$ cat src/rtl/parking_pkg.sv
// rtl/parking_pkg.sv - shared car-park definitions: controller states and coin set
// Contents:
//   pay_state_t   : pay-station controller state encoding
//   COIN_W        : width of a coin face value
//   COIN_*        : accepted coin face values
//   coin_accepted : returns 1 when a coin face value is accepted
package parking_pkg;

    typedef enum logic [2:0] {
        ST_IDLE    = 3'd0,
        ST_CALC    = 3'd1,
        ST_COLLECT = 3'd2,
        ST_PAID    = 3'd3,
        ST_CHANGE  = 3'd4,
        ST_REFUND  = 3'd5
    } pay_state_t;

    localparam int COIN_W = 5;

    localparam logic [COIN_W-1:0] COIN_1  = 5'd1;
    localparam logic [COIN_W-1:0] COIN_2  = 5'd2;
    localparam logic [COIN_W-1:0] COIN_5  = 5'd5;
    localparam logic [COIN_W-1:0] COIN_10 = 5'd10;
    localparam logic [COIN_W-1:0] COIN_20 = 5'd20;

    function automatic logic coin_accepted(input logic [COIN_W-1:0] value);
        case (value)
            COIN_1, COIN_2, COIN_5, COIN_10, COIN_20: coin_accepted = 1'b1;
            default:                                  coin_accepted = 1'b0;
        endcase
    endfunction

endpackage

$ cat src/rtl/pay_station_if.sv
// rtl/pay_station_if.sv - pay-station user/dispenser signal bundle
// Parameters: TW (time-unit width), CW (money width)
// Signals driven by the user side (master): ticket_valid, ticket_time,
//   coin_valid, coin_value, cancel, change_ack
// Signals driven by the pay station (slave): now, ready, due, pay,
//   coin_reject, change, change_valid
interface pay_station_if #(
    parameter int TW = 8,
    parameter int CW = 12
);
    logic          ticket_valid;
    logic [TW-1:0] ticket_time;
    logic          coin_valid;
    logic [4:0]    coin_value;
    logic          cancel;
    logic          change_ack;
    logic [TW-1:0] now;
    logic          ready;
    logic [CW-1:0] due;
    logic          pay;
    logic          coin_reject;
    logic [CW-1:0] change;
    logic          change_valid;

    modport master (
        output ticket_valid, ticket_time, coin_valid, coin_value, cancel, change_ack,
        input  now, ready, due, pay, coin_reject, change, change_valid
    );

    modport slave (
        input  ticket_valid, ticket_time, coin_valid, coin_value, cancel, change_ack,
        output now, ready, due, pay, coin_reject, change, change_valid
    );
endinterface

$ cat src/rtl/park_timebase.sv
// rtl/park_timebase.sv - car-park time base: prescaler plus wrapping time-unit counter
// Parameters: TICK_DIV (clk cycles per time unit, >= 2), TW (time-unit width)
// Ports:
//   clk : system clock
//   rst : asynchronous active-low reset
//   now : current time unit, increments modulo 2^TW every TICK_DIV cycles
module park_timebase #(
    parameter int TICK_DIV = 1000,
    parameter int TW       = 8
) (
    input  logic          clk,
    input  logic          rst,
    output logic [TW-1:0] now
);

    localparam int PW = $clog2(TICK_DIV);

    logic [PW-1:0] presc;
    logic          tick;

    assign tick = (presc == PW'(TICK_DIV - 1));

    always_ff @(posedge clk or negedge rst) begin
        if (!rst) begin
            presc <= '0;
            now   <= '0;
        end else if (tick) begin
            presc <= '0;
            now   <= now + TW'(1);
        end else begin
            presc <= presc + PW'(1);
        end
    end

endmodule

$ cat src/rtl/pay_station.sv
// rtl/pay_station.sv - exit-side pay-station: fee calculation, coin collection, pay strobe, change/refund
// Parameters: TW, TICK_DIV, CW, RATE, MAX_COST, TIMEOUT
// Ports:
//   clk : system clock
//   rst : asynchronous active-low reset
//   bus : pay_station_if.slave - ticket and coin inputs, cancel, change handshake,
//         now/ready/due/pay/coin_reject/change/change_valid outputs
module pay_station
    import parking_pkg::*;
#(
    parameter int TW       = 8,
    parameter int TICK_DIV = 1000,
    parameter int CW       = 12,
    parameter int RATE     = 3,
    parameter int MAX_COST = 60,
    parameter int TIMEOUT  = 30000
) (
    input  logic         clk,
    input  logic         rst,
    pay_station_if.slave bus
);

    localparam int TOW = $clog2(TIMEOUT + 1);

    pay_state_t     state, state_n;
    logic [TW-1:0]  now_q;
    logic [TW-1:0]  ticket_q, ticket_n;
    logic [CW-1:0]  cost, cost_n;
    logic [CW-1:0]  credit, credit_n;
    logic [TOW-1:0] tcnt, tcnt_n;
    logic           reject_q, reject_n;

    logic [TW-1:0]    elapsed;
    logic [TW-1:0]    units;
    logic [TW+CW-1:0] product;
    logic [CW-1:0]    cost_calc;
    logic             coin_ok;
    logic [CW:0]      credit_sum;
    logic [CW-1:0]    credit_add;
    logic [CW-1:0]    credit_after;

    park_timebase #(
        .TICK_DIV (TICK_DIV),
        .TW       (TW)
    ) u_timebase (
        .clk (clk),
        .rst (rst),
        .now (now_q)
    );

    assign bus.now = now_q;

    // Fee: modular elapsed time, at least one unit, product widened then capped.
    assign elapsed   = now_q - ticket_q;
    assign units     = (elapsed == '0) ? TW'(1) : elapsed;
    assign product   = (TW+CW)'(units) * (TW+CW)'(RATE);
    assign cost_calc = (product > (TW+CW)'(MAX_COST)) ? CW'(MAX_COST) : product[CW-1:0];

    // Credit including this cycle's coin, saturating at the top of the money range.
    assign coin_ok      = bus.coin_valid && coin_accepted(bus.coin_value);
    assign credit_sum   = {1'b0, credit} + (CW+1)'(bus.coin_value);
    assign credit_add   = credit_sum[CW] ? '1 : credit_sum[CW-1:0];
    assign credit_after = coin_ok ? credit_add : credit;

    always_ff @(posedge clk or negedge rst) begin
        if (!rst) begin
            state    <= ST_IDLE;
            ticket_q <= '0;
            cost     <= '0;
            credit   <= '0;
            tcnt     <= '0;
            reject_q <= 1'b0;
        end else begin
            state    <= state_n;
            ticket_q <= ticket_n;
            cost     <= cost_n;
            credit   <= credit_n;
            tcnt     <= tcnt_n;
            reject_q <= reject_n;
        end
    end

    always_comb begin
        state_n          = state;
        ticket_n         = ticket_q;
        cost_n           = cost;
        credit_n         = credit;
        tcnt_n           = tcnt;
        reject_n         = 1'b0;
        bus.ready        = 1'b0;
        bus.due          = '0;
        bus.pay          = 1'b0;
        bus.change       = '0;
        bus.change_valid = 1'b0;
        bus.coin_reject  = reject_q;

        case (state)
            ST_IDLE: begin
                bus.ready = 1'b1;
                if (bus.ticket_valid) begin
                    ticket_n = bus.ticket_time;
                    state_n  = ST_CALC;
                end
            end

            ST_CALC: begin
                cost_n   = cost_calc;
                credit_n = '0;
                tcnt_n   = '0;
                state_n  = ST_COLLECT;
            end

            ST_COLLECT: begin
                if (credit < cost) begin
                    bus.due = cost - credit;
                end
                reject_n = bus.coin_valid && !coin_accepted(bus.coin_value);
                credit_n = credit_after;
                tcnt_n   = coin_ok ? '0 : tcnt + TOW'(1);
                // A coin that completes payment wins over a simultaneous cancel:
                // stay here one more cycle so PAID follows from the registered credit.
                if (credit >= cost) begin
                    state_n = ST_PAID;
                end else if (credit_after >= cost) begin
                    state_n = ST_COLLECT;
                end else if (bus.cancel) begin
                    state_n = ST_REFUND;
                end else if (!coin_ok && tcnt == TOW'(TIMEOUT - 1)) begin
                    state_n = ST_REFUND;
                end
            end

            ST_PAID: begin
                bus.pay    = 1'b1;
                bus.change = credit - cost;
                state_n    = (credit != cost) ? ST_CHANGE : ST_IDLE;
            end

            ST_CHANGE: begin
                bus.change       = credit - cost;
                bus.change_valid = 1'b1;
                if (bus.change_ack) begin
                    state_n = ST_IDLE;
                end
            end

            ST_REFUND: begin
                bus.change = credit;
                if (credit == '0) begin
                    state_n = ST_IDLE;
                end else begin
                    bus.change_valid = 1'b1;
                    if (bus.change_ack) begin
                        state_n = ST_IDLE;
                    end
                end
            end

            default: begin
                state_n = ST_IDLE;
            end
        endcase
    end

endmodule
$ cat src/flat_wrapper.sv
// flat-port wrapper written by rule: the top's interface ports become plain ports
module pay_station_flat import parking_pkg::*;
#(
    parameter int TW       = 8,
    parameter int TICK_DIV = 1000,
    parameter int CW       = 12,
    parameter int RATE     = 3,
    parameter int MAX_COST = 60,
    parameter int TIMEOUT  = 30000
)
  (clk, rst, bus_ticket_valid, bus_ticket_time, bus_coin_valid, bus_coin_value, bus_cancel, bus_change_ack, bus_now, bus_ready, bus_due, bus_pay, bus_coin_reject, bus_change, bus_change_valid);
  pay_station_if #(.TW(TW), .CW(CW)) bus_i ();
  input  logic clk;
  input  logic rst;
  input wire logic [$bits(bus_i.ticket_valid)-1:0] bus_ticket_valid;
  input wire logic [$bits(bus_i.ticket_time)-1:0] bus_ticket_time;
  input wire logic [$bits(bus_i.coin_valid)-1:0] bus_coin_valid;
  input wire logic [$bits(bus_i.coin_value)-1:0] bus_coin_value;
  input wire logic [$bits(bus_i.cancel)-1:0] bus_cancel;
  input wire logic [$bits(bus_i.change_ack)-1:0] bus_change_ack;
  output wire logic [$bits(bus_i.now)-1:0] bus_now;
  output wire logic [$bits(bus_i.ready)-1:0] bus_ready;
  output wire logic [$bits(bus_i.due)-1:0] bus_due;
  output wire logic [$bits(bus_i.pay)-1:0] bus_pay;
  output wire logic [$bits(bus_i.coin_reject)-1:0] bus_coin_reject;
  output wire logic [$bits(bus_i.change)-1:0] bus_change;
  output wire logic [$bits(bus_i.change_valid)-1:0] bus_change_valid;
  assign bus_i.ticket_valid = bus_ticket_valid;
  assign bus_i.ticket_time = bus_ticket_time;
  assign bus_i.coin_valid = bus_coin_valid;
  assign bus_i.coin_value = bus_coin_value;
  assign bus_i.cancel = bus_cancel;
  assign bus_i.change_ack = bus_change_ack;
  assign bus_now = bus_i.now;
  assign bus_ready = bus_i.ready;
  assign bus_due = bus_i.due;
  assign bus_pay = bus_i.pay;
  assign bus_coin_reject = bus_i.coin_reject;
  assign bus_change = bus_i.change;
  assign bus_change_valid = bus_i.change_valid;
  pay_station #(.TW(TW), .TICK_DIV(TICK_DIV), .CW(CW), .RATE(RATE), .MAX_COST(MAX_COST), .TIMEOUT(TIMEOUT)) u_core (.clk(clk), .rst(rst), .bus(bus_i));
endmodule
$ cat config.mk
export PLATFORM = asap7
export DESIGN_NAME = pay_station_flat
export DESIGN_NICKNAME = d
export VERILOG_FILES = /design/src/rtl/parking_pkg.sv /design/src/rtl/pay_station_if.sv /design/src/rtl/park_timebase.sv /design/src/rtl/pay_station.sv /design/src/flat_wrapper.sv
export SDC_FILE = /design/constraint.sdc
export NUM_CORES = 1
export LEC_CHECK = 0
export BUFFER_PORTS_ARGS = -buffer_cell BUFx4_ASAP7_75t_R
export CAP_MARGIN = 15
export CORE_ASPECT_RATIO = 0.6
export CORE_MARGIN = 1.5
export CORE_UTILIZATION = 50
export CORNER = WC
export CTS_CLUSTER_DIAMETER = 8
export DETAILED_ROUTE_END_ITERATION = 10
export PLACE_DENSITY = 0.68
export SYNTH_ARGS = -nofsm -noshare
export SYNTH_HDL_FRONTEND = slang
export SYNTH_SLANG_ARGS = --single-unit
$ cat constraint.sdc
# times in ps, capacitances in fF
create_clock -name clk -period 930 [get_ports clk]
set_clock_uncertainty 10 [all_clocks]
set_input_delay 46.5 -clock clk [delete_from_list [all_inputs] [get_ports clk]]
set_output_delay 46.5 -clock clk [all_outputs]
set_load 5 [all_outputs]
==> summary.txt, run 1 <==
Global route
  • Grt total ovfl: 0
  • Largest net degree at the start of global routing: 34
  • Tot GR Track Use: 8.72%
  • Global-route wire length before repair: 2790 um
  • Vias in the first global route: 5,359

Critical path
  • Slowest cell on crit path: DFFASRHQNx1
  • R2r setup slk: 145 ps
  • Type of destination of the critical path: primary output
  • WP buf/inv: 5
  • Critical path launch point type: register
  • Critical path, cell by cell: INVx1 > NAND2x1 > INVx1 > FAx1 > INVx1 > MAJx2 > MAJx2 > MAJx2 > MAJx2 > AND3x1 > INVx1 > AOI21x1 > BUFx4
  • Crit path kind: reg2out
  • Req. time, crit path: 874 ps
  • Crit path arrival time: 785 ps
  • Slowest Stage Delay on Critical Path: 108 ps
  • Critical path's top delay family: adder cells
  • Critical path peak fanout: 9

Timing
  • Final Cycle Share: 90.5%
  • RSZ-0062 raised after global routing: no
  • Final Max Slew Viols: 0
  • Worst slew pin tran: 263 ps
  • Final Hold Viols: 0
  • Rel. slew slack: 17.8%
  • Hold WS: 7.63 ps
  • Final setup TNS: 0 ps
  • Tmin final: 842 ps
  • Final setup fails: 0
  • FMAX: 1190 MHz

Floorplan
  • Site row count: 35
  • I/O Pins: 55
  • Die Area: 248 sq um
  • Core area: 154 sq um
  • Die W: 19.3 um
  • Die height: 12.8 um
  • Starting Density: 52.0%

Logic synthesis
  • Dominant synthesized flop cell: DFFASRHQNx1
  • Post-synthesis xor/xnor area fraction: 10.4%
  • Register area share after synthesis: 29.8%
  • Post-synthesis instance total: 611
  • Synthesized area: 80.1 sq um
  • Yosys warnings: 1
  • Largest family of logic cells by synthesized area: compound AO/OA/AOI/OAI gates
  • Synth unique cells: 44
  • Post-synth ARST share: 100%
  • Adder-cell share of the synthesized area: 5.04%
  • Flops & latches, synth: 63
  • Simple-gate share of the synthesized area: 22.4%
  • Syn Area/Cell: 0.131 sq um
  • Compound-cell area share of the yosys netlist: 24.2%

Final layout
  • Most frequent cells in the layout: DFFASRHQNx1, TIEHIx1, BUFx4
  • Share of layout cells above drive strength 1: 35.0%
  • Final net count: 731
  • Finished layout cell area: 89.6 sq um
  • Layout Utilization: 58.2%
  • Ant. Diodes: 0
  • Register area: 23.9 sq um
  • Area added between synthesis and finish: 11.9%
  • Multi-input logic area: 49.7 sq um
  • Fillcell total: 823

Placed design
  • Placed inst area: 87.0 sq um
  • GPL Wtd Cong: 0.580
  • DP HPWL: 1370 um
  • Port Buffers: 52

Drt
  • Vias: 6,125
  • M3 WL: 782 um
  • DRT antenna net count: 0
  • Number of vias per cell: 7.83
  • Routed wire per std cell: 2.28 um
  • DRC violations left: 0
  • Wire length on M4: 226 um
  • M2 Routed Length: 729 um
  • Drt first pass iters: 4
  • Iteration-0 DRC Markers: 155
  • Drt total wl: 1780 um

Power
  • Static leakage: 1.11 uW
  • Power per standard cell area: 3970 mW/mm^2
  • Max VDD drop: 1.54 mV

Hold path
  • Hold crit path type: in2reg

Clocking
  • CTS sink cnt: 63
  • CTS tree: built
  • CTS Root Buffer Type: BUFx4
  • Maximum root-to-sink buffer count: 2
  • H-tree depth: 3
  • Num CTS Buffers: 9
  • Worst skew pair latency: 92 ps
  • Clock-pin slew on the worst setup and hold paths: 35 ps

Outcome
  • Status: finished clean

Run
  • Max-cap violations: 0
## cells in the mapped netlist, types with 8 or more instances
cell type | number | area, sq um
DFFASRHQNx1 | 63 | 23.9
INVx1 | 60 | 2.62
AO21x1 | 52 | 4.55
BUFx2 | 37 | 2.70
NAND2x1 | 36 | 3.15
XNOR2x2 | 36 | 5.77
AND2x2 | 29 | 2.54
OR3x1 | 28 | 2.45
AND3x1 | 25 | 2.19
OA21x2 | 24 | 2.45
MAJx2 | 23 | 3.02
OAI21x1 | 22 | 2.57
NOR2x1 | 20 | 1.75
XOR2x2 | 15 | 2.41
AO22x1 | 14 | 1.84
AND4x1 | 13 | 1.33
OR2x2 | 13 | 1.14
OR4x1 | 13 | 1.33
OA211x2 | 8 | 0.933
## worst paths after layout
check	startpoint	to	cells after the start
worst max register to register	u_core.credit[1]	u_core.state[0]	10
worst max-delay path	u_core.cost[0]	bus_due[9]	13
worst min-delay path	bus_ticket_time[2]	u_core.ticket_q[2]	3
worst min register to register	u_core.u_timebase.presc[0]	u_core.u_timebase.presc[0]	0
min in group asynchronous	rst	u_core.bus.coin_reject	3
max in group asynchronous	rst	u_core.credit[7]	3
## worst min-delay path: stages
cell    delay, ps
BUFx2          23
BUFx4          37
AO21x1         31
## cell families (layout without fill, tap and decap cells)
logic type | after synthesis | in the layout
simple gates | 194 | 194
compound gates | 163 | 163
flops | 63 | 63
xor+xnor | 52 | 52
buf+inv | 109 | 147
fa+ha+maj | 28 | 28
other cells | 2 | 65
## metrics by stage
stage | power, uW | worst slack [ps] | cells
floorplan | 273 | 168 | 674
global placement | 303 | 172 | 755
detailed placement | 306 | 157 | 755
CTS | 356 | 89.4 | 782
global route | 370 | 60.6 | 782
finish | 355 | 88.3 | 782
## what timing repair did
item | CTS | global route
setup buffers | 0 | 0
hold buffers | 11 | 0
hold endpoints to repair | 39 | 0
gates resized for setup | 0 | 0
## final cells by class
type | count | area share [%]
clock buffer | 13 | 1.76
multi-input combinational | 437 | 55.5
tie | 65 | 3.17
sequential | 63 | 26.6
inverter | 64 | 3.22
timing repair buffer | 67 | 7.14
clock inverter | 3 | 0.309
tap | 70 | 2.28
## power by group
group	internal [uW]	total, uW	switching (uW)
Combinational	110	232	121
Sequential	57.9	73.8	15.7
Clock	25.7	49.9	24.2
## routing by layer
metal  vias up  GRT usage, %
M7           -             0
M6           0             0
M5           2          1.71
M4          56          3.21
M3         427          15.1
M2        3384          22.9
M1        2256             -
## registers in the layout, summed over array words and instances (netlist names)
signal,count
u_core.ticket_q,8
u_core.credit,12
u_core.u_timebase.now,8
u_core.tcnt,15
u_core.cost,6
u_core.bus.coin_reject,1
u_core.u_timebase.presc,10
u_core.state,3
No activity file was read; power rests on OpenSTA's default activity.
==> run 2, diff against run 1 <==
--- a/config.mk
+++ b/config.mk
@@ -9,11 +9,11 @@
 export CAP_MARGIN = 15
 export CORE_ASPECT_RATIO = 0.6
 export CORE_MARGIN = 1.5
-export CORE_UTILIZATION = 50
+export CORE_UTILIZATION = 54
 export CORNER = WC
 export CTS_CLUSTER_DIAMETER = 8
 export DETAILED_ROUTE_END_ITERATION = 10
-export PLACE_DENSITY = 0.68
+export PLACE_DENSITY = 0.75
 export SYNTH_ARGS = -nofsm -noshare
 export SYNTH_HDL_FRONTEND = slang
 export SYNTH_SLANG_ARGS = --single-unit
==> constraint.sdc (replaced) <==
# times in ps, capacitances in fF
create_clock -name clk -period 740 [get_ports clk]
set_clock_uncertainty 10 [all_clocks]
set_input_delay 37 -clock clk [delete_from_list [all_inputs] [get_ports clk]]
set_output_delay 37 -clock clk [all_outputs]
set_load 5 [all_outputs]
==> summary.txt, run 2 (synthesis results as in run 1) <==
Final layout
  • Fillcell total: 752
  • Area added between synthesis and finish: 17.3%
  • Layout Utilization: 65.1%
  • Most frequent cells in the layout: DFFASRHQNx1, TIEHIx1, BUFx2
  • Largest regs: u_core.tcnt x15, u_core.credit x12, u_core.u_timebase.presc x10
  • Non-filler cells, final: 829
  • Share of layout cells above drive strength 1: 40.2%
  • Biggest register: u_core.tcnt
  • Ant. Diodes: 0
  • Register area: 23.9 sq um
  • Multi-input logic area: 50.3 sq um
  • Largest register FFs: 15
  • Final net count: 780

Power
  • Switch Pwr: 207 uW
  • Max VDD drop: 1.72 mV
  • Part of the power in the clock network: 13.2%
  • Static leakage: 1.21 uW
  • Internal Pwr Total: 251 uW
  • Gate power share: 67.4%
  • Net Sw Frac: 45.0%
  • Power per standard cell area: 4890 mW/mm^2
  • Flop pwr share: 19.4%

Drt
  • Number of vias per cell: 7.77
  • Drt total wl: 1860 um
  • Routed wire per std cell: 2.24 um
  • Iteration-0 DRC Markers: 165
  • M3 WL: 818 um
  • Vias: 6,444
  • Drt first pass iters: 4
  • M2 Routed Length: 718 um
  • DRC violations left: 0
  • Wire length on M4: 279 um
  • DRT antenna net count: 0

Timing
  • Final setup fails: 0
  • Final WS setup: 7.24 ps
  • FMAX: 1360 MHz
  • Final Hold Viols: 0
  • Hold WS: 6.08 ps
  • Final Max Slew Viols: 0
  • Rel. slew slack: 44.2%
  • Tmin final: 733 ps
  • Worst slew pin tran: 179 ps
  • Final Cycle Share: 99.0%
  • RSZ-0062 raised after global routing: yes

Floorplan
  • Die W: 18.7 um
  • Core area: 144 sq um
  • Die height: 12.4 um
  • Die Area: 233 sq um
  • Starting Density: 55.5%
  • Site row count: 34
  • I/O Pins: 55

Clocking
  • CTS Root Buffer Type: BUFx4
  • CTS sink cnt: 63
  • Num CTS Buffers: 9
  • Clock-pin slew on the worst setup and hold paths: 33 ps
  • CTS tree: built
  • Worst skew pair latency: 92 ps
  • H-tree depth: 3
  • Maximum root-to-sink buffer count: 2

Placed design
  • Placed cell count: 768
  • Place WS: 10.7 ps
  • GPL Wtd Cong: 0.577
  • DP HPWL: 1380 um
  • Port Buffers: 52

Outcome
  • Status: finished clean

Global route
  • M4 usage: 2.91%
  • GRT busiest layer: M2
  • GR Util M2: 25.4%
  • Grt total ovfl: 0
  • M3 usage: 17.5%
  • Largest net degree at the start of global routing: 39
  • Tot GR Track Use: 9.75%
  • Global-route wire length before repair: 2900 um
  • Vias in the first global route: 5,634

Hold path
  • Hold crit path type: in2reg
  • Hold Startpoint: bus_coin_valid

Critical path
  • Worst flop-to-flop path startpoint: u_core.credit[0]
  • R2r setup slk: 21 ps
  • Req. time, crit path: 693 ps
  • Critical path, cell by cell: NAND2x1 > INVx2 > FAx1 > INVx1 > MAJx2 > MAJx2 > MAJx2 > MAJx2 > BUFx3 > NOR2x1 > OR3x1 > OA21x2 > BUFx6f
  • Worst R2R End: u_core.state[2]
  • Crit path arrival time: 686 ps
  • Slowest Stage Delay on Critical Path: 116 ps
  • Type of destination of the critical path: primary output
  • Critical path launch point type: register
  • Slowest cell on crit path: DFFASRHQNx1
  • Most frequent cell on the critical path: MAJx2
  • Critical path peak fanout: 5
  • Crit path kind: reg2out
  • Critical Path End: bus_change[6]
  • FF-to-FF path depth: 12
  • CP startpoint: u_core.credit[0]

Run
  • Max-cap violations: 0
-- run 2: power by group through the flow --
stage	logic [uW]	registers (uW)	clock network, uW
global route	322	90.1	63.9
floorplan	256	86.8	0
CTS	304	89.0	61.3
global placement	293	90.4	0
detailed placement	296	90.8	0
finish	310	88.9	60.8
-- run 2: worst min-delay path by stage --
stage                                  end  slack, ps  cells past startpoint
floorplan           u_core.bus.coin_reject         -1                      0
global placement    u_core.bus.coin_reject         65                      1
detailed placement  u_core.bus.coin_reject         65                      1
CTS                 u_core.bus.coin_reject          3                      3
global route        u_core.bus.coin_reject          3                      3
finish              u_core.bus.coin_reject          6                      3
-- run 2: layer usage --
metal,up-vias,share of wire (%)
M1,2356,-
M2,3494,39
M3,547,44
M4,47,15
M5,0,2.3
M6,0,0
M7,-,0
-- run 2: through the flow --
step | setup TNS [ps] | power (uW) | cell area, sq um
after floorplan | 0 | 343 | 82.9
after global placement | 0 | 383 | 88.0
after detailed placement | 0 | 387 | 88.0
after CTS | 0 | 455 | 92.6
after global routing | -23.8 | 476 | 94.0
final | 0 | 460 | 94.0
-- run 2: area by class of cell --
cell class	count	share of cell area (%)
Clock inverter	4	0.341
Sequential cell	63	25.4
Clock buffer	12	1.57
Inverter	64	3.15
Multi-Input combinational cell	439	53.5
Tie cell	65	3.03
Timing Repair Buffer	114	10.8
Tap cell	68	2.11
-- run 2: what timing repair did --
item,in CTS,in global routing
hold buffers,20,0
setup endpoints to repair,14,17
pin swaps,6,11
setup buffers,9,14
endpoints found under the hold margin,47,0
cloned,2,0
-- run 2: worst max-delay path: cells and delay by family (launching register included) --
family	cells	cell delay, ps
compound gates	1	33
fa+ha+maj	5	245
buf+inv	4	109
flops	1	116
simple gates	3	87
